--- src/rtl/siso_bist_seq.sv ---
// BIST sequencer for a serial-in/serial-out chain of DEPTH stages.
// It shifts a test word in MSB-first, flushes the chain, and checks the word that comes back.
module siso_bist_seq #(
  parameter int WIDTH = 8,
  parameter int DEPTH = 4
) (
  input  logic             clk,
  input  logic             reset,
  input  logic             start,
  input  logic [WIDTH-1:0] tx_data,
  output logic             ready,
  output logic             busy,
  output logic             sr_d,
  input  logic             sr_v,
  output logic             done,
  output logic [WIDTH-1:0] rx_data,
  output logic             match,
  output logic [7:0]       err_cnt
);

  localparam int TOTAL = WIDTH + DEPTH;
  localparam int CW    = $clog2(TOTAL + 1);

  localparam logic [CW-1:0] SHIFT_LAST = CW'(WIDTH - 1);
  localparam logic [CW-1:0] DRAIN_LAST = CW'(TOTAL - 1);
  localparam logic [CW-1:0] CAP_FIRST  = CW'(DEPTH);

  typedef enum logic [1:0] {
    IDLE,
    SHIFT,
    DRAIN,
    DONE
  } state_t;

  state_t           state_reg, state_next;
  logic [CW-1:0]    cnt_reg, cnt_next;
  logic [WIDTH-1:0] tx_q_reg, tx_q_next;
  logic [WIDTH-1:0] tx_sh_reg, tx_sh_next;
  logic [WIDTH-1:0] rx_reg, rx_next;
  logic [WIDTH-1:0] rx_shifted;
  logic [WIDTH-1:0] tx_sh_adv;
  logic             sr_d_reg, sr_d_next;
  logic             match_reg, match_next;
  logic [7:0]       err_reg, err_next;
  logic             in_flight;

  // Receive word shifted left by one with the returning chain bit entering at the LSB.
  genvar gi;
  generate
    for (gi = 0; gi < WIDTH; gi++) begin : g_rx
      if (gi == 0) begin : g_lsb
        assign rx_shifted[gi] = sr_v;
      end else begin : g_up
        assign rx_shifted[gi] = rx_reg[gi-1];
      end
    end
  endgenerate

  // tx_sh_reg always has the bit currently on sr_d in its MSB.
  assign tx_sh_adv = tx_sh_reg << 1;
  assign in_flight = (state_reg == SHIFT) || (state_reg == DRAIN);

  always_comb begin
    state_next = state_reg;
    cnt_next   = cnt_reg;
    tx_q_next  = tx_q_reg;
    tx_sh_next = tx_sh_reg;
    rx_next    = rx_reg;
    match_next = match_reg;
    err_next   = err_reg;
    sr_d_next  = 1'b0;

    unique case (state_reg)
      IDLE: begin
        if (start) begin
          state_next = SHIFT;
          cnt_next   = '0;
          tx_q_next  = tx_data;
          tx_sh_next = tx_data;
          rx_next    = '0;
          match_next = 1'b0;
          sr_d_next  = tx_data[WIDTH-1];
        end
      end
      SHIFT: begin
        cnt_next = cnt_reg + 1'b1;
        if (cnt_reg == SHIFT_LAST) begin
          state_next = DRAIN;
        end else begin
          tx_sh_next = tx_sh_adv;
          sr_d_next  = tx_sh_adv[WIDTH-1];
        end
      end
      DRAIN: begin
        cnt_next = cnt_reg + 1'b1;
        if (cnt_reg == DRAIN_LAST) begin
          state_next = DONE;
        end
      end
      DONE: begin
        state_next = IDLE;
        if (!match_reg && (err_reg != 8'hFF)) begin
          err_next = err_reg + 8'd1;
        end
      end
    endcase

    // Bits from before the test occupy the first DEPTH cycles and are skipped.
    if (in_flight && (cnt_reg >= CAP_FIRST)) begin
      rx_next = rx_shifted;
    end

    // Compare on the final capture so match is already valid while done is high.
    if ((state_reg == DRAIN) && (cnt_reg == DRAIN_LAST)) begin
      match_next = (rx_shifted == tx_q_reg);
    end
  end

  always_ff @(posedge clk) begin
    if (!reset) begin
      state_reg <= IDLE;
      cnt_reg   <= '0;
      tx_q_reg  <= '0;
      tx_sh_reg <= '0;
      rx_reg    <= '0;
      match_reg <= 1'b0;
      err_reg   <= 8'd0;
      sr_d_reg  <= 1'b0;
    end else begin
      state_reg <= state_next;
      cnt_reg   <= cnt_next;
      tx_q_reg  <= tx_q_next;
      tx_sh_reg <= tx_sh_next;
      rx_reg    <= rx_next;
      match_reg <= match_next;
      err_reg   <= err_next;
      sr_d_reg  <= sr_d_next;
    end
  end

  assign ready   = (state_reg == IDLE);
  assign busy    = (state_reg != IDLE);
  assign done    = (state_reg == DONE);
  assign sr_d    = sr_d_reg;
  assign rx_data = rx_reg;
  assign match   = match_reg;
  assign err_cnt = err_reg;

endmodule
--- config.mk ---
export PLATFORM = ihp-sg13g2
export DESIGN_NAME = siso_bist_seq
export DESIGN_NICKNAME = d
export VERILOG_FILES = /design/src/rtl/siso_bist_seq.sv
export SDC_FILE = /design/constraint.sdc
export NUM_CORES = 1
export LEC_CHECK = 0
export BUFFER_PORTS_ARGS = -buffer_cell sg13g2_buf_2
export CAP_MARGIN = 20
export CORE_MARGIN = 22
export CORE_UTILIZATION = 30
export DETAILED_ROUTE_END_ITERATION = 16
export SETUP_SLACK_MARGIN = 0.02
export SYNTH_ARGS = -nofsm -noshare
export SYNTH_HDL_FRONTEND = slang
export SYNTH_SLANG_ARGS = --single-unit
--- constraint.sdc ---
create_clock -name clk -period 2.2 [get_ports clk]
set_input_delay 0.44 -clock clk [delete_from_list [all_inputs] [get_ports clk]]
set_output_delay 0.44 -clock clk [all_outputs]
set_load 0.1 [all_outputs]
==> results of run 1 <==
[routing by layer]
| metal | up-vias | GRT usage, % | share of wire (%) |
|---|---|---|---|
| Metal4 | 0 | 0 | 1.9 |
| Metal5 | - | 0 | 0 |
| Metal1 | 977 | - | - |
| Metal3 | 30 | 7.04 | 46 |
| Metal2 | 804 | 9.77 | 52 |
[stage by stage]
stage / utilization, % / cell area [µm²] / hold slack, ns / power (mW) / std cells
3_3_place_gp: 35.4 / 4360 / 0.297 / 1.25 / 307
6_report: 36.5 / 4500 / 0.302 / 1.55 / 317
4_1_cts: 36.5 / 4500 / 0.308 / 1.57 / 317
5_1_grt: 36.5 / 4500 / 0.334 / 1.62 / 317
2_1_floorplan: - / 4100 / 0.282 / 1.21 / 274
3_5_place_dp: 35.4 / 4360 / 0.296 / 1.26 / 307
[cells in the mapped netlist (all sizes together)]
| master | n |
|---|---|
| o21ai | 12 |
| mux2 | 6 |
| dfrbpq | 39 |
| buf | 15 |
| tiehi | 1 |
| or2 | 4 |
| and3 | 5 |
| nand2 | 25 |
| nor2 | 7 |
| nor3 | 6 |
| a221oi | 5 |
| nand2b | 4 |
| or3 | 1 |
| xor2 | 9 |
| nand3b | 2 |
| nand4 | 5 |
| xnor2 | 1 |
| nor4 | 2 |
| nand3 | 22 |
| inv | 9 |
| and2 | 2 |
| a21oi | 38 |
| and4 | 2 |
| nor2b | 11 |
| a21o | 3 |
[logic make-up (layout without fill, tap and decap cells)]
| group | Yosys count | count (layout) | share of synthesized area [%] |
|---|---|---|---|
| and+or+nand+nor | 98 | 98 | 23.3 |
| other | 1 | 39 | 0.190 |
| buffers and inverters | 24 | 67 | 5.04 |
| DFF | 39 | 39 | 50.0 |
| muxes | 6 | 6 | 2.85 |
| AOI/OAI and AO/OA | 58 | 58 | 14.8 |
| xor gates and xnor gates | 10 | 10 | 3.80 |
[where the power goes]
group          switching, mW  internal [mW]
sequential            0.0200           1.01
clock                  0.156          0.151
combinational          0.137         0.0763
[critical path: stages (launching register included)]
cell	delay, ns
dfrbpq_1	0.24
buf_1	0.17
nand2_1	0.14
inv_1	0.08
buf_2	0.23
[path summary, 6_finish.rpt]
path | startpoint | to | depth (start not counted)
hold / removal | rx_data[7]$_SDFFE_PN0P_ | rx_data[7]$_SDFFE_PN0P_ | 2
setup reg to reg | state_reg[1]$_SDFFE_PN0P_ | rx_data[5]$_SDFFE_PN0P_ | 8
hold reg to reg | rx_data[7]$_SDFFE_PN0P_ | rx_data[7]$_SDFFE_PN0P_ | 2
setup / recovery | state_reg[1]$_SDFFE_PN0P_ | done | 4
[layout make-up]
cell class	count	area, µm²	area share, %
inverters	9	50.8	1.13
repair buffers	48	406	9.04
flip-flops and latches	39	1910	42.5
clock buffers	9	131	2.91
tie cells	39	283	6.30
multi-input cells	172	1710	38.0
clock inverters	1	5.44	0.121
==> metrics.md, run 1 <==
| Metric | Value |
|---|---|
| Total gr overflow | `0` |
| LEAKAGE | `around 500 nW` |
| Die area | `24600 µm²` |
| First-pass GRT wire length | `11300 µm` |
| Clock latency on the worst-skew pair | `0.23 ns` |
| CP required | `1.76 ns` |
| Worst Tran Pin Value | `0.272 ns` |
| Final hold vios | `0` |
| Die height | `around 160 µm` |
| PnR worst setup slack | `0.671 ns` |
| Vias per std cell | `5.71` |
| Metal4 wire len | `133 µm` |
| Relative slew slack | `about 89%` |
| Diodes inserted | `0` |
| Max-fanout violation count | `0` |
| Share of post-route cells with drive strength above 1 | `13.6%` |
| CP arrival | `about 1.1 ns` |
| Number of distinct library cells after synthesis | `30` |
| WL final | `between 7000 and 8000 µm` |
| Fin crit share | `between 60% and 70%` |
| Global Route Usage Sum | `under 10%` |
| Setup Fix Bufs, Post-CTS | `0` |
| Flops & latches, synth | `39` |
| Sequential-to-total area share from yosys stat | `50.0%` |
| Routed WL per cell | `22.5 µm` |
| DR pass1 iterations | `4` |
| Detail Route Antenna Nets | `0` |
| Final Slew Violations | `0` |
| RSZ-0062 raised after global routing | `false` |
| Gate Count Post-Synth | `236` |
| Syn avg cell area | `16.2 µm²` |
| Area Growth Syn to Fin | `17.7%` |
| Synth area leader | `dfrbpq_1` |
| Initial core utilization | `31.0%` |
| Ports | `33` |
| H-tree depth | `3` |
| DRT Metal2 WL | `3720 µm` |
| Crit path max fanout | `8` |
| Most frequent cells in the layout | `39 x dfrbpq_1, 39 x tiehi, 38 x a21oi_1` |
| # DRC | `0` |
| Final setup fails | `0` |
| Yosys warning count | `1` |
| Initial antenna violation count | `0` |
| Fin nets | `between 300 and 400` |
| Cts hold-fix bufs | `0` |
| Setup TNS | `0 ns` |
| Synth top area share | `50.0%` |
| Startpoint Class | `flip-flop` |
| Number of global-route vias before repair | `1769` |
| Num tapcells | `0` |
| Cell area after synthesis | `between 3000 and 4000 µm²` |
| Fmax | `0.654 GHz` |
| Placer congestion estimate | `0.512` |
| # port buffers | `32` |
| MaxCap Viol Count | `0` |
| Max VDD drop | `0.00349 V` |
| Clk buf depth | `2` |
| FF-to-FF setup slack | `0.73 ns` |
| Num CTS Buffers | `9` |
| CTS resizes | `0` |
| Clock transition at path regs | `0.04 ns` |
| Site row count | `29` |
| Tmin final | `1.53 ns` |
| Synth area leaders | `dfrbpq_1 50%, a21oi_1 9.0%, nand3_1 5.2%` |
| Root Driver | `buf_4` |
| Die width | `157 µm` |
| DR WL Metal3 | `3290 µm` |
| PD cells | `345 nW/µm²` |
| Initial drt markers | `77` |
| Pre-CTS WS | `roughly 0.76 ns` |
| CP Capture Type | `primary output` |
| Core Footprint | `12300 µm²` |
| TritonCTS clock tree | `built` |
| Hold crit path type | `reg -> reg` |
| Vias | `around 1800` |
| # fillers | `814` |
| Detailed placer's ending HPWL | `around 5600 µm` |
| Setup CP Type | `reg -> out` |
| Largest net degree at the start of global routing | `9` |
| Clock skew | `0.00295 ns` |
| Clock sink total | `39` |
| Status | `finished clean` |
No activity file was read; power rests on OpenSTA's default activity.
==> inputs of run 2 (changes only) <==
==> constraint.sdc (replaced) <==
create_clock -name clk -period 1.4 [get_ports clk]
set_input_delay 0.28 -clock clk [delete_from_list [all_inputs] [get_ports clk]]
set_output_delay 0.28 -clock clk [all_outputs]
set_load 0.1 [all_outputs]
==> run 2 against run 1 <==
Effect of this change: die area unchanged; clock skew up 0.0021 ns; non-clock buffer count up 2; clock-buffer cell count unchanged; worst hold slack worse by 0.060 ns; via count down 1.3%; first-iteration DRC count down 25%; sequential power up 57%; sequential share of layout area down 0.41 points; critical endpoint unchanged.
==> metrics.md, run 2 (same netlist as run 1, synthesis figures left out) <==
| Metric | Value |
|---|---|
| DR pass1 iterations | `4 (unchanged)` |
| FF-to-FF setup slack | `0.23 ns (-0.50 ns)` |
| PD cells | `541 nW/µm² (+57%)` |
| LEAKAGE | `497 nW (-0.22%)` |
| DR WL Metal3 | `3290 µm (about the same)` |
| Total gr overflow | `0 (unchanged)` |
| Relative slew slack | `91.0% (+1.9 points)` |
| Detailed placer's ending HPWL | `5630 µm (-0.12%)` |
| Max-fanout violation count | `0 (unchanged)` |
| Startpoint Class | `flip-flop` |
| PnR worst setup slack | `0.103 ns (-0.567 ns)` |
| DRT Metal2 WL | `3890 µm (+4.6%)` |
| Setup TNS | `0 ns (unchanged)` |
| Clock transition at path regs | `0.04 ns (about the same)` |
| Post-Route Utilization | `36.9% (+0.35 points)` |
| Share of post-route cells with drive strength above 1 | `15.0% (+1.5 points)` |
| CP required | `1.12 ns (-0.64 ns)` |
| Vias per std cell | `5.60 (-1.9%)` |
| Status | `finished clean` |
| Fmax | `~0.77 GHz` |
| R2r endpoint | `rx_data[4]$_SDFFE_PN0P_` |
| Initial core utilization | `31.0% (unchanged)` |
| Placer congestion estimate | `0.513 (+0.29%)` |
| Area after DPL | `4380 µm² (+0.46%)` |
| Tmin final | `1.30 ns` |
| Max VDD drop | `0.0114 V (+230%)` |
| CP Capture Type | `primary output` |
| Largest net degree at the start of global routing | `9 (unchanged)` |
| Routed WL per cell | `22.6 µm (+0.17%)` |
| Hold crit path type | `in -> reg` |
| # DRC | `0 (unchanged)` |
| Most frequent cells in the layout | `39 x dfrbpq_1, 39 x tiehi, 38 x a21oi_1` |
| CP arrival | `1.02 ns (-0.07 ns)` |
| Root Driver | `buf_4` |
| Crit path max fanout | `8 (unchanged)` |
| Hold_sp | `sr_v` |
| Ports | `33 (unchanged)` |
| Clk buf depth | `2 (unchanged)` |
| # fillers | `818 (+0.49%)` |
| Min Hold Slack | `0.242 ns (-0.0598 ns)` |
| Initial antenna violation count | `0 (unchanged)` |
| Cell Chain, Critical Path | `buf_2, nand2_1, inv_1, buf_4` |
| Area Growth Syn to Fin | `18.9%` |
| Worst Tran Pin Value | `0.225 ns (-0.0471 ns)` |
| RSZ-0062 raised after global routing | `true` |
| TritonCTS clock tree | `built` |
| Die width | `157 µm (unchanged)` |
| Hold endpoint | `rx_data[0]$_SDFFE_PN0P_` |
| Final Slew Violations | `0 (unchanged)` |
| Fin nets | `332 (+0.61%)` |
| Clock sink total | `39 (unchanged)` |
| First-pass GRT wire length | `11300 µm (+0.58%)` |
| Num CTS Buffers | `9 (unchanged)` |
| Clock latency on the worst-skew pair | `0.22 ns (about the same)` |
| Hold depth | `3 (+1)` |
| Fin crit share | `92.6%` |
| Die area | `24600 µm² (unchanged)` |
| Post-route cell area | `4540 µm² (+0.97%)` |
| # port buffers | `32 (unchanged)` |
| Setup CP Type | `reg -> out` |
| Num tapcells | `0 (unchanged)` |
| Placed cell count | `309 (+0.65%)` |
| Number of global-route vias before repair | `1798 (+1.6%)` |
| Total power | `2.45 mW (+58%)` |
| Final setup fails | `0 (unchanged)` |
| Metal4 wire len | `24 µm (-82%)` |
| Clock skew | `0.00508 ns (+0.00213 ns)` |
| Worst R2R Path Depth | `6 (-2)` |
| WL final | `7210 µm (+0.80%)` |
| Diodes inserted | `0 (unchanged)` |
| Die height | `157 µm (unchanged)` |
| MaxCap Viol Count | `0 (unchanged)` |
| Initial drt markers | `58 (-25%)` |
| Cell Count, Final, Fillers Out | `319 (+0.63%)` |
| Core Footprint | `12300 µm² (unchanged)` |
| Worst r2r src | `state_reg[1]$_SDFFE_PN0P_` |
| Vias | `1787 (-1.3%)` |
| Crit path largest cell delay | `0.25 ns (about the same)` |
| Detail Route Antenna Nets | `0 (unchanged)` |
| Pre-CTS WS | `0.235 ns (-0.520 ns)` |
| Crit-path slowest cell | `dfrbpq_1` |
| Final hold vios | `0 (unchanged)` |
| Global Route Usage Sum | `4.15% (+0.025 points)` |
| H-tree depth | `3 (unchanged)` |
| Site row count | `29 (unchanged)` |
[run 2: changes by cell type in the layout (fill, tap and decap cells not counted)]
cell | before | now
buf_1 | 16 | 14
buf_2 | 32 | 34
buf_4 | 9 | 10
buf_8 | 0 | 1
or2_1 | 4 | 3
or2_2 | 0 | 1
[run 2: worst max-delay path, delay by kind of cell, from the launching register on]
| family | cells | cell delay (ns) |
|---|---|---|
| buffers and inverters | 3 | 0.42 |
| DFF | 1 | 0.25 |
| and+or+nand+nor | 1 | 0.12 |
[run 2: repair_timing]
item / CTS / global route
gates resized for setup: 2 / 3
pin swaps: 0 / 0
hold buffers: 0 / 0
setup endpoints to repair: 2 / 2
setup buffers: 0 / 0
[run 2: how the worst max path moves through the flow]
stage                                   start                       to  slack, ns  cells after the start
floorplan             err_cnt[1]$_SDFFE_PN0P_  err_cnt[6]$_SDFFE_PN0P_       0.05                      4
global placement    state_reg[1]$_SDFFE_PN0P_  rx_data[5]$_SDFFE_PN0P_       0.24                      6
detailed placement  state_reg[1]$_SDFFE_PN0P_  rx_data[1]$_SDFFE_PN0P_       0.24                      6
CTS                 state_reg[1]$_SDFFE_PN0P_                     done       0.01                      4
global route        state_reg[1]$_SDFFE_PN0P_                     done      0.008                      4
finish              state_reg[1]$_SDFFE_PN0P_                     done       0.10                      4
[run 2: routing by layer]
layer	share of wire [%]	vias to the layer above	global-route usage, %
Metal5	0	-	0
Metal2	54	793	9.79
Metal3	46	8	7.11
Metal4	0.33	0	0
Metal1	-	986	-
[run 2: report_power, final]
group | switching [mW] | total, mW | internal (mW)
Clock | 0.245 | 0.483 | 0.238
Sequential | 0.0306 | 1.62 | 1.59
Combinational | 0.216 | 0.350 | 0.134
Total | 0.492 | 2.45 | 1.96
[run 2: layout make-up]
type | instances | area (µm²) | area share, %
clock inverters | 1 | 5.44 | 0.120
clock buffers | 9 | 131 | 2.88
inverters | 9 | 50.8 | 1.12
tie cells | 39 | 283 | 6.24
flip-flops and latches | 39 | 1910 | 42.1
repair buffers | 50 | 448 | 9.87
multi-input cells | 172 | 1710 | 37.7
==> inputs of run 3 (changes only) <==
--- a/config.mk
+++ b/config.mk
@@ -10,6 +10,7 @@
 export CORE_MARGIN = 22
 export CORE_UTILIZATION = 30
 export DETAILED_ROUTE_END_ITERATION = 16
+export PLACE_DENSITY = 0.56
 export SETUP_SLACK_MARGIN = 0.02
 export SYNTH_ARGS = -nofsm -noshare
 export SYNTH_HDL_FRONTEND = slang
==> run 3 against run 2 <==
Effect of this change: non-clock buffer count down 1; maximum frequency rose by 0.71%; wire length is 0.78% higher; critical path type unchanged; largest cell class unchanged.
==> metrics.md, run 3 (same netlist as run 1, synthesis figures left out) <==
| Metric | Value |
|---|---|
| Status | `finished clean` |
| Clk buf depth | `2 (unchanged)` |
| Fin crit share | `92.0% (-0.65 points)` |
| Clock latency on the worst-skew pair | `0.23 ns (about the same)` |
| Die height | `157 µm (unchanged)` |
| Root Driver | `buf_4` |
| DR pass1 iterations | `4 (unchanged)` |
| Final setup fails | `0 (unchanged)` |
| Worst R2R Path Depth | `4 (-2)` |
| Initial antenna violation count | `0 (unchanged)` |
| Largest net degree at the start of global routing | `9 (unchanged)` |
| Setup TNS | `0 ns (unchanged)` |
| Vias | `1801 (+0.78%)` |
| CP arrival | `1.01 ns (about the same)` |
| Global Route Usage Sum | `4.16% (+0.0082 points)` |
| Num tapcells | `0 (unchanged)` |
| Area Growth Syn to Fin | `18.4%` |
| H-tree depth | `3 (unchanged)` |
| Routed WL per cell | `22.8 µm (+1.1%)` |
| Crit-path slowest cell | `dfrbpq_1` |
| Placer congestion estimate | `0.514 (+0.21%)` |
| MaxCap Viol Count | `0 (unchanged)` |
| Clock skew | `0.00672 ns (+0.00164 ns)` |
| Min Hold Slack | `0.230 ns (-0.0116 ns)` |
| Die area | `24600 µm² (unchanged)` |
| R2r endpoint | `err_cnt[6]$_SDFFE_PN0P_` |
| Site row count | `29 (unchanged)` |
| Hold_sp | `sr_v` |
| Tmin final | `1.29 ns (-0.00913 ns)` |
| Detailed placer's ending HPWL | `5600 µm (-0.56%)` |
| Most frequent cells in the layout | `39 x dfrbpq_1, 39 x tiehi, 38 x a21oi_1` |
| Total gr overflow | `0 (unchanged)` |
| Clock sink total | `39 (unchanged)` |
| TritonCTS clock tree | `built` |
| Final hold vios | `0 (unchanged)` |
| Detail Route Antenna Nets | `0 (unchanged)` |
| CP required | `1.12 ns (about the same)` |
| Num CTS Buffers | `9 (unchanged)` |
| Diodes inserted | `0 (unchanged)` |
| Core Footprint | `12300 µm² (unchanged)` |
| Die width | `157 µm (unchanged)` |
| Setup CP Type | `reg -> out` |
| # DRC | `0 (unchanged)` |
| RSZ-0062 raised after global routing | `false` |
| Startpoint Class | `flip-flop` |
| LEAKAGE | `495 nW (-0.49%)` |
| Crit path max fanout | `8 (unchanged)` |
| Initial drt markers | `65 (+12%)` |
| Total power | `2.47 mW (+0.73%)` |
| FF-to-FF setup slack | `0.24 ns (about the same)` |
| PD cells | `546 nW/µm² (+1.1%)` |
| Hold endpoint | `rx_data[0]$_SDFFE_PN0P_` |
| Vias per std cell | `5.66 (+1.1%)` |
| Clock transition at path regs | `0.05 ns (about the same)` |
| First-pass GRT wire length | `11200 µm (-0.95%)` |
| Initial core utilization | `31.0% (unchanged)` |
| Hold depth | `3 (unchanged)` |
| Setup Fix Bufs, Post-CTS | `0 (unchanged)` |
| Final Slew Violations | `0 (unchanged)` |
| Relative slew slack | `90.9% (-0.12 points)` |
| Crit path largest cell delay | `0.24 ns (about the same)` |
| Max-fanout violation count | `0 (unchanged)` |
| # port buffers | `32 (unchanged)` |
| Fmax | `0.777 GHz (+0.71%)` |
| Max VDD drop | `0.00368 V (-68%)` |
| Worst Tran Pin Value | `0.228 ns (+0.00299 ns)` |
| Post-Route Utilization | `36.7% (-0.13 points)` |
| WL final | `7260 µm (+0.78%)` |
| CTS resizes | `1 (-1)` |
| Ports | `33 (unchanged)` |
| Hold crit path type | `in -> reg` |
| Fin nets | `331 (-0.30%)` |
| Cell Chain, Critical Path | `or2_2, inv_2, buf_2, buf_8` |
| Share of post-route cells with drive strength above 1 | `14.5% (-0.58 points)` |
| Cts hold-fix bufs | `0 (unchanged)` |
| CP Capture Type | `primary output` |
| Worst r2r src | `state_reg[0]$_SDFFE_PN0P_` |
| Number of global-route vias before repair | `1862 (+3.6%)` |
-- run 3: changes by cell type in the layout (fill, tap and decap cells not counted), sizes merged --
cell | previous run | this run
buf | 59 | 58
-- run 3: worst max-delay path by stage --
stage                               to                 startpoint
2_1_floorplan  err_cnt[6]$_SDFFE_PN0P_    err_cnt[1]$_SDFFE_PN0P_
3_3_place_gp   rx_data[5]$_SDFFE_PN0P_  state_reg[0]$_SDFFE_PN0P_
3_5_place_dp   err_cnt[6]$_SDFFE_PN0P_  state_reg[0]$_SDFFE_PN0P_
4_1_cts                          ready  state_reg[0]$_SDFFE_PN0P_
5_1_grt                          ready  state_reg[0]$_SDFFE_PN0P_
6_report                         ready  state_reg[0]$_SDFFE_PN0P_
-- run 3: final cells by class --
cell class                 instances  area [µm²]
clock inverter                     1        5.44
sequential                        39        1910
inverter                           9        50.8
clock buffer                       9         131
multi-input combinational        172        1710
fill                             831        7790
tie                               39         283
timing repair buffer              49         432
-- run 3: routing by layer --
layer   GRT usage, %  wire length (µm)
Metal3          6.93              3350
Metal5             0                 0
Metal2          10.1              3840
Metal4             0                69
-- run 3: worst max-delay path: cells and delay by family, from the launching register on --
family	cells	cell delay (ns)
buffers and inverters	3	0.35
DFF	1	0.24
and+or+nand+nor	1	0.18
-- run 3: report_power, final --
group	switching [mW]	total (mW)	internal, mW
clock	0.264	0.502	0.238
combinational	0.218	0.350	0.132
sequential	0.0310	1.62	1.59
-- run 3: through the flow --
step	worst slack, ns	instances	area [µm²]
finish	0.113	318	4520
global route	0.0228	318	4520
CTS	0.0525	318	4510
detailed placement	0.248	308	4370
global placement	0.288	308	4370
floorplan	0.0545	274	4100
